===== config.mk =====
export PLATFORM = ihp-sg13g2
export DESIGN_NAME = pipe_stage_buffer
export DESIGN_NICKNAME = d
export VERILOG_FILES = /design/src/rtl/pipe_stage_buffer_pkg.sv /design/src/rtl/pipe_stage_buffer_sat_counter.sv /design/src/rtl/pipe_stage_buffer.sv
export SDC_FILE = /design/constraint.sdc
export NUM_CORES = 1
export LEC_CHECK = 0
export BUFFER_PORTS_ARGS = -buffer_cell sg13g2_buf_1
export CAP_MARGIN = 40
export CORE_MARGIN = 20
export CORE_UTILIZATION = 48
export DETAILED_ROUTE_END_ITERATION = 10
export GPL_TIMING_DRIVEN = 0
export PLACE_DENSITY = 0.81
export SLEW_MARGIN = 15
export SYNTH_ARGS = -nofsm -noshare
export SYNTH_HDL_FRONTEND = slang
export SYNTH_HIERARCHICAL = 1
export SYNTH_SLANG_ARGS = --single-unit
export TNS_END_PERCENT = 1

===== constraint.sdc =====
create_clock -name clock -period 1.5 [get_ports clock]
set_input_delay 0.3 -clock clock [delete_from_list [all_inputs] [get_ports clock]]
set_output_delay 0.3 -clock clock [all_outputs]
set_load 0.02 [all_outputs]

===== src/rtl/pipe_stage_buffer_pkg.sv =====
// Shared constants and types for the pipeline stage registers of the five-stage CPU.
// Holds the stall-bit map and the per-cycle decision encoding.
package pipe_stage_buffer_pkg;

    localparam int STALL_PC  = 0;
    localparam int STALL_IF  = 1;
    localparam int STALL_ID  = 2;
    localparam int STALL_EX  = 3;
    localparam int STALL_MEM = 4;
    localparam int STALL_WB  = 5;

    localparam logic ENABLE  = 1'b1;
    localparam logic DISABLE = 1'b0;

    localparam int SIGNAL_BUS = 64;

    typedef enum logic [2:0] {
        DEC_RESET   = 3'd0,
        DEC_FLUSH   = 3'd1,
        DEC_BUBBLE  = 3'd2,
        DEC_ADVANCE = 3'd3,
        DEC_HOLD    = 3'd4
    } stage_decision_e;

    // Priority: reset, flush, bubble (up && !dn), advance (!up), hold (up && dn).
    function automatic stage_decision_e pick_decision(
        input logic reset_i,
        input logic flush_i,
        input logic up_i,
        input logic dn_i
    );
        stage_decision_e dec;
        if (reset_i == ENABLE) begin
            dec = DEC_RESET;
        end else if (flush_i == ENABLE) begin
            dec = DEC_FLUSH;
        end else if ((up_i == ENABLE) && (dn_i == DISABLE)) begin
            dec = DEC_BUBBLE;
        end else if (up_i == DISABLE) begin
            dec = DEC_ADVANCE;
        end else begin
            dec = DEC_HOLD;
        end
        return dec;
    endfunction

endpackage


===== src/rtl/pipe_stage_buffer_sat_counter.sv =====
// Saturating event counter: sticks at all-ones, clear beats increment, reset beats both.
module sat_counter #(
    parameter int WIDTH = 16
) (
    input  logic             clock,
    input  logic             reset,
    input  logic             clear,
    input  logic             inc,
    output logic [WIDTH-1:0] count
);

    localparam logic [WIDTH-1:0] COUNT_MAX = {WIDTH{1'b1}};

    logic [WIDTH-1:0] count_d;
    logic [WIDTH-1:0] count_q;

    // next-count selection: clear, saturating increment or keep
    always_comb begin
        count_d = count_q;
        if (clear == 1'b1) begin
            count_d = {WIDTH{1'b0}};
        end else if ((inc == 1'b1) && (count_q != COUNT_MAX)) begin
            count_d = count_q + WIDTH'(1);
        end else begin
            count_d = count_q;
        end
    end

    // counter register
    always_ff @(posedge clock) begin
        if (reset) begin
            count_q <= {WIDTH{1'b0}};
        end else begin
            count_q <= count_d;
        end
    end

    assign count = count_q;

endmodule


===== src/rtl/pipe_stage_buffer.sv =====
// Inter-stage pipeline register with flush/bubble/advance/hold control, valid bit
// and saturating hold/bubble/flush performance counters.
module pipe_stage_buffer
    import pipe_stage_buffer_pkg::*;
#(
    parameter int                    DATA_WIDTH   = SIGNAL_BUS,
    parameter int                    STALL_WIDTH  = 6,
    parameter int                    STAGE        = STALL_IF,
    parameter logic [DATA_WIDTH-1:0] BUBBLE_VALUE = {DATA_WIDTH{1'b0}},
    parameter int                    COUNT_WIDTH  = 16
) (
    input  logic                   clock,
    input  logic                   reset,
    input  logic [STALL_WIDTH-1:0] stall,
    input  logic                   flush,
    input  logic [DATA_WIDTH-1:0]  in_data,
    input  logic                   in_valid,
    output logic [DATA_WIDTH-1:0]  out_data,
    output logic                   out_valid,
    input  logic                   clear_counters,
    output logic [COUNT_WIDTH-1:0] hold_count,
    output logic [COUNT_WIDTH-1:0] bubble_count,
    output logic [COUNT_WIDTH-1:0] flush_count
);

    localparam int DN_BIT = STAGE + 1;

    if ((STAGE < 0) || (DN_BIT >= STALL_WIDTH)) begin : g_bad_stage
        $fatal(1, "pipe_stage_buffer: STAGE+1 must be below STALL_WIDTH");
    end

    stage_decision_e       decision_s;
    logic                  up_s;
    logic                  dn_s;
    logic [DATA_WIDTH-1:0] data_d;
    logic [DATA_WIDTH-1:0] data_q;
    logic                  valid_d;
    logic                  valid_q;
    logic                  hold_inc_s;
    logic                  bubble_inc_s;
    logic                  flush_inc_s;

    // per-cycle decision and next payload/valid
    always_comb begin
        up_s       = stall[STAGE];
        dn_s       = stall[DN_BIT];
        decision_s = pick_decision(reset, flush, up_s, dn_s);
        data_d     = data_q;
        valid_d    = valid_q;
        case (decision_s)
            DEC_RESET, DEC_FLUSH, DEC_BUBBLE: begin
                data_d  = BUBBLE_VALUE;
                valid_d = DISABLE;
            end
            DEC_ADVANCE: begin
                data_d  = in_data;
                valid_d = in_valid;
            end
            DEC_HOLD: begin
                data_d  = data_q;
                valid_d = valid_q;
            end
            default: begin
                data_d  = BUBBLE_VALUE;
                valid_d = DISABLE;
            end
        endcase
    end

    // Holds and flushes only count when they concern a real instruction.
    always_comb begin
        hold_inc_s   = (decision_s == DEC_HOLD)   && (valid_q == ENABLE);
        bubble_inc_s = (decision_s == DEC_BUBBLE);
        flush_inc_s  = (decision_s == DEC_FLUSH)  && (valid_q == ENABLE);
    end

    // payload and valid registers
    always_ff @(posedge clock) begin
        data_q  <= data_d;
        valid_q <= valid_d;
    end

    sat_counter #(.WIDTH(COUNT_WIDTH)) u_hold_counter (
        .clock (clock),
        .reset (reset),
        .clear (clear_counters),
        .inc   (hold_inc_s),
        .count (hold_count)
    );

    sat_counter #(.WIDTH(COUNT_WIDTH)) u_bubble_counter (
        .clock (clock),
        .reset (reset),
        .clear (clear_counters),
        .inc   (bubble_inc_s),
        .count (bubble_count)
    );

    sat_counter #(.WIDTH(COUNT_WIDTH)) u_flush_counter (
        .clock (clock),
        .reset (reset),
        .clear (clear_counters),
        .inc   (flush_inc_s),
        .count (flush_count)
    );

    assign out_data  = data_q;
    assign out_valid = valid_q;

endmodule


==> results of run 1 <==
power by group through the flow:
stage               Combinational, mW  Sequential (mW)  Clock [mW]
finish                          0.398             4.16        4.41
global route                    0.436             4.16        4.62
CTS                             0.390             4.16        4.44
detailed placement              0.387             4.19           0
global placement                0.364             4.19           0
floorplan                       0.223             4.22           0
timing repair:
item | CTS | global route
cloned | 0 | 0
gates resized for setup | 7 | 7
setup buffers | 6 | 2
hold buffers | 0 | 0
pin swaps | 6 | 4
setup endpoints to repair | 28 | 16
logic make-up after synthesis:
group                  after synthesis
AO/OA/AOI/OAI                      131
buffers and inverters               48
flip-flops                         113
multiplexers                         3
other                                4
AND/OR/NAND/NOR                    279
flip-flops by register name, summed over array words and instances (netlist names):
name,flops
out_data,64
u_bubble_counter/count,16
u_flush_counter/count,16
u_hold_counter/count,16
out_valid,1
worst max path at each step:
stage / end / depth (start not counted) / slack (ps) / from
2_1_floorplan: u_hold_counter/count[12] / 9 / 30 / stall[1]
3_3_place_gp: u_hold_counter/count[10] / 9 / -330 / reset
3_5_place_dp: u_hold_counter/count[10] / 11 / -760 / stall[1]
4_1_cts: u_hold_counter/count[10] / 12 / 10 / stall[1]
5_1_grt: u_hold_counter/count[9] / 13 / -7 / stall[2]
6_report: u_bubble_counter/count[10] / 11 / 80 / reset
area by class of cell:
class                   count  share of cell area, %
flip-flops and latches    113                   38.1
plain buffers              34                   4.70
clock inverters            15                  0.563
repair buffers            220                   11.5
multi-input cells         413                   28.5
inverters                  14                  0.525
tie cells                 113                   5.65
clock buffers              49                   10.4
metal layers:
metal,up-vias,share of wire [%],wire length (um),GRT usage (%)
Metal5,-,0,0,0
Metal4,0,2.3,545,0.0883
Metal3,103,44,10500,14.0
Metal2,2346,54,12800,22.7
Metal1,2797,-,-,-
critical path: cells and delay by family:
kind,cells,cell delay (ps)
multiplexers,1,160
buffers and inverters,5,480
AND/OR/NAND/NOR,5,700
cell usage in the layout, fill, tap and decap left out, drive strengths merged:
| master | instances |
|---|---|
| nand2b | 68 |
| nand2 | 16 |
| nand3b | 6 |
| nor4 | 6 |
| and3 | 7 |
| and4 | 3 |
| mux2 | 3 |
| o21ai | 33 |
| nand3 | 71 |
| or4 | 6 |
| or3 | 9 |
| nor2b | 9 |
| dfrbpq | 113 |
| buf | 303 |
| nand4 | 18 |
| nor3 | 17 |
| nor2 | 39 |
| tiehi | 113 |
| inv | 29 |
| a221oi | 6 |
| a21oi | 92 |
| or2 | 4 |
metrics by stage:
stage          power (mW)  area [sq um]  hold slack, ps
5_1_grt              9.21         14500            95.7
3_3_place_gp         4.55         12600             295
3_5_place_dp         4.58         12800             297
4_1_cts              8.99         14500            95.0
6_report             8.97         14500             111
2_1_floorplan        4.44         11200             343
==> impl_metrics.yaml, run 1 <==
yosys:
  synth.mux.area_fraction_pct: 0.521
  yosys_warnings: 6
  synth_comb_area_leader: "simple AND/OR/NAND/NOR gates"
  ys_ff_latch: 113
  synth_area_per_cell_sq_um: 18.1
  synth_most_common_cell: "dfrbpq_1"
  synth_seq_area_share_pct: 52.9
  synth_cell_types: 29
  synthSimpleGateAreaFrac_pct: 25.8
  synth_compound_area_share_pct: 13.2
  synth_area_sq_mm: 0.0105
  synth_top_area_share_pct: 52.9
  synth_xor_area_share_pct: 0
  postSynthCellCount: 578
  synth-main-ff-cell: "dfrbpq_1"
  synthTopCellsByCount: "dfrbpq_1, nand3_1, nand2b_1"
  synth_top_cell_by_area: "dfrbpq_1"
  synthTopCellsByArea: "dfrbpq_1, nand3_1, nand2b_1"
route:
  antenna_left: 0
  wl_per_cell_um: 24.6
  drt_iter0_drc: 297
  viasPerCell: 5.40
  drc: 0
  wl_um: 23800
  vias: 5246
  drt-pass1-iter-count: 4
run_status:
  status: "finished, violations left"
  violations: "max-fanout violations"
clock_network:
  clock-root-buffer: "buf_8"
  clock_sinks: 113
  htreeDepth: 5
  clockBufferDepth: 3
  clk_pin_slew_worst_paths_ps: 20
  cts_made_buffers: 49
  cts_tree: "built"
  clock_latency_ps: 360
timing:
  drv_fanout: 1
  clock.fmax_ghz: 0.707
  period_needed_ps: 1420
  setup_ws_ps: 84.9
  worst_slew_pin_slew_ps: 384
  clock_skew_ps: 8.11
  setup_tns_ps: 0
  fin_crit_sh_pct: 94.3
  final-setup-viol-count: 0
  maxSlewViolCount: 0
  hold_viol: 0
  slew_headroom_pct: 84.7
power:
  switching_power_mw: 1.47
  power_frac_comb_pct: 4.4
  vdd_drop_max_mv: 7.63
  p_per_area_mw_per_mm2: 618
  seqPwrFrac_pct: 46.4
  p_clk_share_pct: 49.2
  p_leak_nw: 514
  internal_power_mw: 7.50
  p_sw_share_pct: 16.4
final_layout:
  nNetsFinal: 1033
  fill_cells: 1014
  regArea_sq_mm: 0.00554
  multiInputGateArea_sq_mm: 0.00414
  utilization_pct: 68.6
  area_delta_synth_final_pct: 38.8
  antenna_cells: 0
  layout.cells.non_filler: 971
  drive_gt1_share_pct: 13.3
die:
  rows: 38
  die_area_sq_mm: 0.0352
  die_w_um: 188
  nWellTaps: 0
  io_pins: 188
  coreArea_sq_mm: 0.0212
  start_util_pct: 49.4
  die_h_um: 188
worst_hold_path:
  hold_depth: 3
  whs_endpoint: "out_data[17]"
  min_from: "in_data[17]"
  min-delay-path-class: "input port to flop"
place:
  place_inst: 899
  hpwl_um: 18600
  io_buffers: 181
  globalplace.congestion: 0.596
  preCtsSetupSlack_ps: -756
critical_path:
  critPathMaxStageDelay_ps: 170
  path_class: "input port to flop"
  path_cells: "buf_2 > or2_1 > buf_4 > buf_16 > buf_8 > nor3_2 > nand3_1 > buf_4 > nor3_1 > nor2b_2 > mux2_1"
  start_kind: "input port"
  rr_worst_depth: 4
  arrival_ps: 1660
  crit_slowest_cell: "nor2b_2"
  path_max_fanout: 8
  reg2reg_to: "u_hold_counter/count[1]"
  worstReg2RegStart: "u_hold_counter/count[12]"
  cpMostUsedCell: "buf_4"
  r2r_slack_ps: 210
  endpoint_kind: "flop"
  crit_required_ps: 1740
global_route:
  antenna_found_initial: 0
  grt_usage_pct: 8.96
  grt_max_degree: 17
  grt_pass1_vias: 5380
  grt-ovfl-total: 0
  grt_pass1_wl_um: 36700
run:
  maxCapViolations: 0
No activity file was read; power rests on OpenSTA's default activity.
==> inputs of run 2 (changes only) <==
Settings changed: RECOVER_POWER set to 25.
==> run 2 against run 1 <==
Against the previous run: the flow still finishes with violations (max-fanout violations); final area is 1.7% lower; clock-buffer cell count stayed put; sequential share of layout area rose by 0.67 points; setup slack gained 1.0 ps; die area did not move.
==> impl_metrics.yaml, run 2 (synthesized netlist as in run 1, its figures left out) <==
run_status:
  status: "finished, violations left"
  violations: "max-fanout violations"
final_layout:
  regArea_sq_mm: 0.00554
  area_delta_synth_final_pct: 36.4
  final_common_cell: "buf_1"
  fill_cells: 1046
  multiInputGateArea_sq_mm: 0.00409
  largest_reg_flops: 64
  drive_gt1_share_pct: 11.1
  layout_common_cells: "buf_1, dfrbpq_1, tiehi"
  antenna_cells: 0
  nNetsFinal: 1033
timing:
  setup_tns_ps: 0
  period_needed_ps: 1410
  hold_viol: 0
  drv_fanout: 1
  worst_slew_pin_slew_ps: 384
  clock.fmax_ghz: 0.707
  fin_crit_sh_pct: 94.3
  rsz0062_at_grt: "false"
  slew_headroom_pct: 84.7
  maxSlewViolCount: 0
  final-setup-viol-count: 0
  clock_skew_ps: 8.33
clock_network:
  cts_hold_buf: 0
  clk_pin_slew_worst_paths_ps: 20
  clock_latency_ps: 360
  cts_made_buffers: 49
  clockBufferDepth: 3
  cts_tree: "built"
  clock-root-buffer: "buf_8"
  clock_sinks: 113
  htreeDepth: 5
power:
  p_sw_share_pct: 16.3
  switching_power_mw: 1.46
  vdd_drop_max_mv: 7.61
  total_power_mw: 8.94
  p_clk_share_pct: 49.3
  p_per_area_mw_per_mm2: 627
  seqPwrFrac_pct: 46.6
  internal_power_mw: 7.48
  power_frac_comb_pct: 4.1
  p_leak_nw: 520
global_route:
  grt_max_degree: 17
  grt_pass1_vias: 5380
  antenna_found_initial: 0
  grt_pass1_wl_um: 36700
  grt-ovfl-total: 0
  grt_usage_pct: 8.96
die:
  rows: 38
  die_area_sq_mm: 0.0352
  io_pins: 188
  start_util_pct: 49.4
  nWellTaps: 0
  die_w_um: 188
  die_h_um: 188
  coreArea_sq_mm: 0.0212
place:
  globalplace.congestion: 0.596
  io_buffers: 181
  hpwl_um: 18600
route:
  wl_um: 23900
  drt_iter0_drc: 314
  metal2_length_um: 12700
  drc: 0
  viasPerCell: 5.43
  vias: 5277
  drt-pass1-iter-count: 4
  wl_per_cell_um: 24.6
  antenna_left: 0
  metal3_length_um: 10600
  dr_wl_metal4_um: 598
critical_path:
  crit_required_ps: 1740
  path_max_fanout: 8
  start_kind: "input port"
  arrival_ps: 1660
  endpoint_kind: "flop"
  path_class: "input port to flop"
worst_hold_path:
  min-delay-path-class: "input port to flop"
run:
  maxCapViolations: 0
[run 2: critical path: stages]
cell	delay (ps)
buf_2	110
or2_1	120
buf_4	90
buf_16	80
buf_8	80
nor3_2	150
nand3_1	130
buf_4	120
nor3_1	150
nor2b_2	170
mux2_1	160
[run 2: power by group through the flow]
stage / combinational [mW] / clock [mW] / sequential (mW)
after floorplan: 0.223 / 0 / 4.22
after global placement: 0.364 / 0 / 4.19
after detailed placement: 0.387 / 0 / 4.19
after CTS: 0.390 / 4.44 / 4.16
after global routing: 0.404 / 4.62 / 4.16
final: 0.367 / 4.41 / 4.16
[run 2: cell type report]
cell class	instances	area share, %
clock inverters	15	0.573
multi-input cells	413	28.7
flip-flops and latches	113	38.8
plain buffers	34	3.36
repair buffers	220	11.7
tie cells	113	5.75
inverters	14	0.534
clock buffers	49	10.5
[run 2: through the flow]
step | area [sq um] | hold WS, ps | util, % | worst slack (ps) | instances
6_report | 14300 | 112 | 67.4 | 85.9 | 971
3_3_place_gp | 12600 | 295 | 59.3 | -330 | 868
5_1_grt | 14300 | 96.7 | 67.4 | 10.9 | 971
4_1_cts | 14500 | 95.0 | 68.3 | 10.4 | 969
2_1_floorplan | 11200 | 343 | - | 33.1 | 687
3_5_place_dp | 12800 | 297 | 60.4 | -756 | 899
[run 2: metal layers]
metal   track usage, %  share of wire, %  vias up
Metal1               -                 -     2796
Metal2            22.7                53     2375
Metal3            14.0                44      106
Metal4          0.0883               2.5        0
Metal5               0                 0        -
[run 2: final timing paths]
path / from / to / slack (ps) / depth (start not counted)
min: in_data[17] / out_data[17] / 110 / 3
min reg2reg: out_data[55] / out_data[55] / 310 / 2
max: reset / u_bubble_counter/count[10] / 90 / 11
max reg2reg: u_bubble_counter/count[9] / u_bubble_counter/count[1] / 200 / 4
[run 2: timing repair]
action / in CTS / in global routing
gates resized for setup: 7 / 7
setup buffers: 6 / 2
setup endpoints to repair: 28 / 16
pin swaps: 6 / 4
==> inputs of run 3 (changes only) <==
Settings changed: CORE_UTILIZATION 48 to 46, PLACE_DENSITY 0.81 to 0.8, SYNTH_HIERARCHICAL 1 to unset.
==> run 3 against run 2 <==
Against the previous run: sequential share of layout area increased by 7.0 points; total power decreased by 23%; register-to-register slack got worse by 90 ps; via count decreased by 15%; cell count decreased by 12%; die area decreased by 9.2%; clock power decreased by 42%; the flow still finishes with violations (max-fanout violations); final area decreased by 15%; clock skew decreased by 2.0 ps; critical path depth decreased by 6; fmax increased by 1.8%; worst hold slack got worse by 62 ps.
==> impl_metrics.yaml, run 3 <==
global_route:
  grt_pass1_wl_um: 31800
  grt_usage_pct: 8.93
  antenna_found_initial: 0
  grt_pass1_vias: 4654
  grt_max_degree: 17
  grt-ovfl-total: 0
critical_path:
  start_kind: "flop"
  arrival_ps: 1660
  crit_required_ps: 1780
  rr_worst_depth: 5
  worstReg2RegStart: "out_valid"
  critPathMaxStageDelay_ps: 290
  path_class: "flop to flop"
  path_max_fanout: 6
  crit_slowest_cell: "nor4_2"
  endpoint_kind: "flop"
  r2r_slack_ps: 110
  path_cells: "nand3b_1 > nor4_2 > and3_2 > nand2_1 > a221oi_1"
  reg2reg_to: "u_flush_counter.count[14]"
clock_network:
  cts_hold_buf: 0
  clockBufferDepth: 3
  htreeDepth: 5
  cts_made_buffers: 49
  clock_sinks: 113
  cts_tree: "built"
  clock_latency_ps: 420
  clock-root-buffer: "buf_4"
  clk_pin_slew_worst_paths_ps: 30
final_layout:
  area_delta_synth_final_pct: 36.5
  drive_gt1_share_pct: 6.52
  largest_reg_flops: 64
  layout_common_cells: "buf_1, dfrbpq_1, tiehi"
  final_common_cell: "buf_1"
  layout.cells.non_filler: 859
  antenna_cells: 0
  fill_cells: 909
  nNetsFinal: 921
  final_area_sq_mm: 0.0121
route:
  viasPerCell: 5.21
  dr_wl_metal4_um: 687
  drt-pass1-iter-count: 4
  metal3_length_um: 8390
  metal2_length_um: 12000
  drt_iter0_drc: 216
  antenna_left: 0
  drc: 0
  vias: 4477
  wl_um: 21100
  wl_per_cell_um: 24.6
die:
  die_h_um: 179
  die_w_um: 179
  coreArea_sq_mm: 0.0183
  nWellTaps: 0
  io_pins: 188
  die_area_sq_mm: 0.0319
  start_util_pct: 48.4
  rows: 35
yosys:
  synth_area_per_cell_sq_um: 18.4
  synth_top_cell_by_area: "dfrbpq_1"
  synth-main-ff-cell: "dfrbpq_1"
  synth_cell_types: 32
  synthTopCellsByCount: "dfrbpq_1, inv_1, a22oi_1"
  yosys_warnings: 1
  postSynthCellCount: 480
  synth_seq_area_share_pct: 62.6
  synth_most_common_cell: "dfrbpq_1"
  synthTopCellsByArea: "dfrbpq_1, a22oi_1, inv_1"
  synth_area_sq_mm: 0.00885
  ys_ff_latch: 113
  synth_top_area_share_pct: 62.6
place:
  globalplace.congestion: 0.589
  placed_cell_area_sq_mm: 0.0111
  io_buffers: 183
  place_inst: 794
  hpwl_um: 17000
timing:
  hold_viol: 0
  fin_crit_sh_pct: 92.6
  holdWs_ps: 49.8
  final-setup-viol-count: 0
  clock.fmax_ghz: 0.720
  worst_slew_pin_slew_ps: 455
  rsz0062_at_grt: "false"
  period_needed_ps: 1390
  slew_headroom_pct: 81.9
  drv_fanout: 1
  clock_skew_ps: 6.36
  maxSlewViolCount: 0
power:
  p_per_area_mw_per_mm2: 573
  total_power_mw: 6.92
  p_leak_nw: 441
  seqPwrFrac_pct: 59.9
  vdd_drop_max_mv: 5.17
  p_sw_share_pct: 16.1
  internal_power_mw: 5.81
  power_frac_comb_pct: 3.2
  switching_power_mw: 1.11
  p_clk_share_pct: 36.9
run:
  maxCapViolations: 0
worst_hold_path:
  min_from: "in_data[52]"
  whs_endpoint: "out_data[52]"
  min-delay-path-class: "input port to flop"
  hold_depth: 3
run_status:
  violations: "max-fanout violations"
  status: "finished, violations left"
==> run 3: timing repair <==
action / CTS / global route
setup endpoints to repair: 0 / 2
gates resized for setup: 0 / 1
setup buffers: 0 / 1
==> run 3: critical path: cells and delay by family, from the launching register on <==
family	cells	cell delay, ps
AOI/OAI and AO/OA	1	140
DFF	1	220
and+or+nand+nor	4	880
==> run 3: layer usage <==
| metal | share of wire [%] | up-vias | track usage, % |
|---|---|---|---|
| Metal5 | 0 | - | 0 |
| Metal3 | 40 | 99 | 13.0 |
| Metal1 | - | 2368 | - |
| Metal2 | 57 | 2010 | 23.8 |
| Metal4 | 3.3 | 0 | 0.186 |
==> run 3: cells by family (layout without fill, tap and decap cells) <==
| logic type | count (synthesis) | count (layout) | synth area share (%) |
|---|---|---|---|
| AND/OR/NAND/NOR | 144 | 144 | 15.4 |
| flip-flops | 113 | 113 | 62.6 |
| AO/OA/AOI/OAI | 101 | 101 | 11.9 |
| buffers and inverters | 101 | 368 | 6.68 |
| XOR/XNOR | 20 | 20 | 3.28 |
| other | 1 | 113 | 0.0820 |
==> run 3: per-stage QoR <==
| stage | worst slack, ps | utilization [%] | TNS (ps) |
|---|---|---|---|
| after floorplan | 235 | - | 0 |
| after global placement | -17.1 | 60.1 | -29.8 |
| after detailed placement | -150 | 60.9 | -3000 |
| after CTS | 90.3 | 66.0 | 0 |
| after global routing | 4.98 | 66.1 | 0 |
| final | 110 | 66.1 | 0 |
==> run 3: layout make-up <==
| cell class | instances | area [sq um] | share of cell area [%] |
|---|---|---|---|
| clock buffer | 49 | 856 | 7.09 |
| clock inverter | 15 | 81.6 | 0.676 |
| buffer | 22 | 161 | 1.34 |
| multi-input combinational | 265 | 2720 | 22.5 |
| tie | 113 | 820 | 6.79 |
| timing repair buffer | 203 | 1470 | 12.2 |
| inverter | 79 | 430 | 3.56 |
| sequential | 113 | 5540 | 45.8 |
==> run 3: worst max path at each step <==
stage	from	end	slack [ps]	cells past startpoint
after global placement	reset	u_hold_counter.count[14]	-20	7
after floorplan	reset	u_hold_counter.count[14]	230	6
after global routing	u_bubble_counter.count[7]	u_bubble_counter.count[2]	5	5
after CTS	u_flush_counter.count[2]	u_flush_counter.count[14]	90	5
final	out_valid	u_flush_counter.count[14]	110	5
after detailed placement	reset	u_hold_counter.count[14]	-150	8
==> run 3: power by group through the flow <==
stage	Combinational, mW	Sequential (mW)	Clock (mW)
floorplan	0.0813	4.22	0
global placement	0.201	4.19	0
detailed placement	0.216	4.19	0
CTS	0.217	4.15	2.58
global route	0.246	4.15	2.75
finish	0.220	4.15	2.55
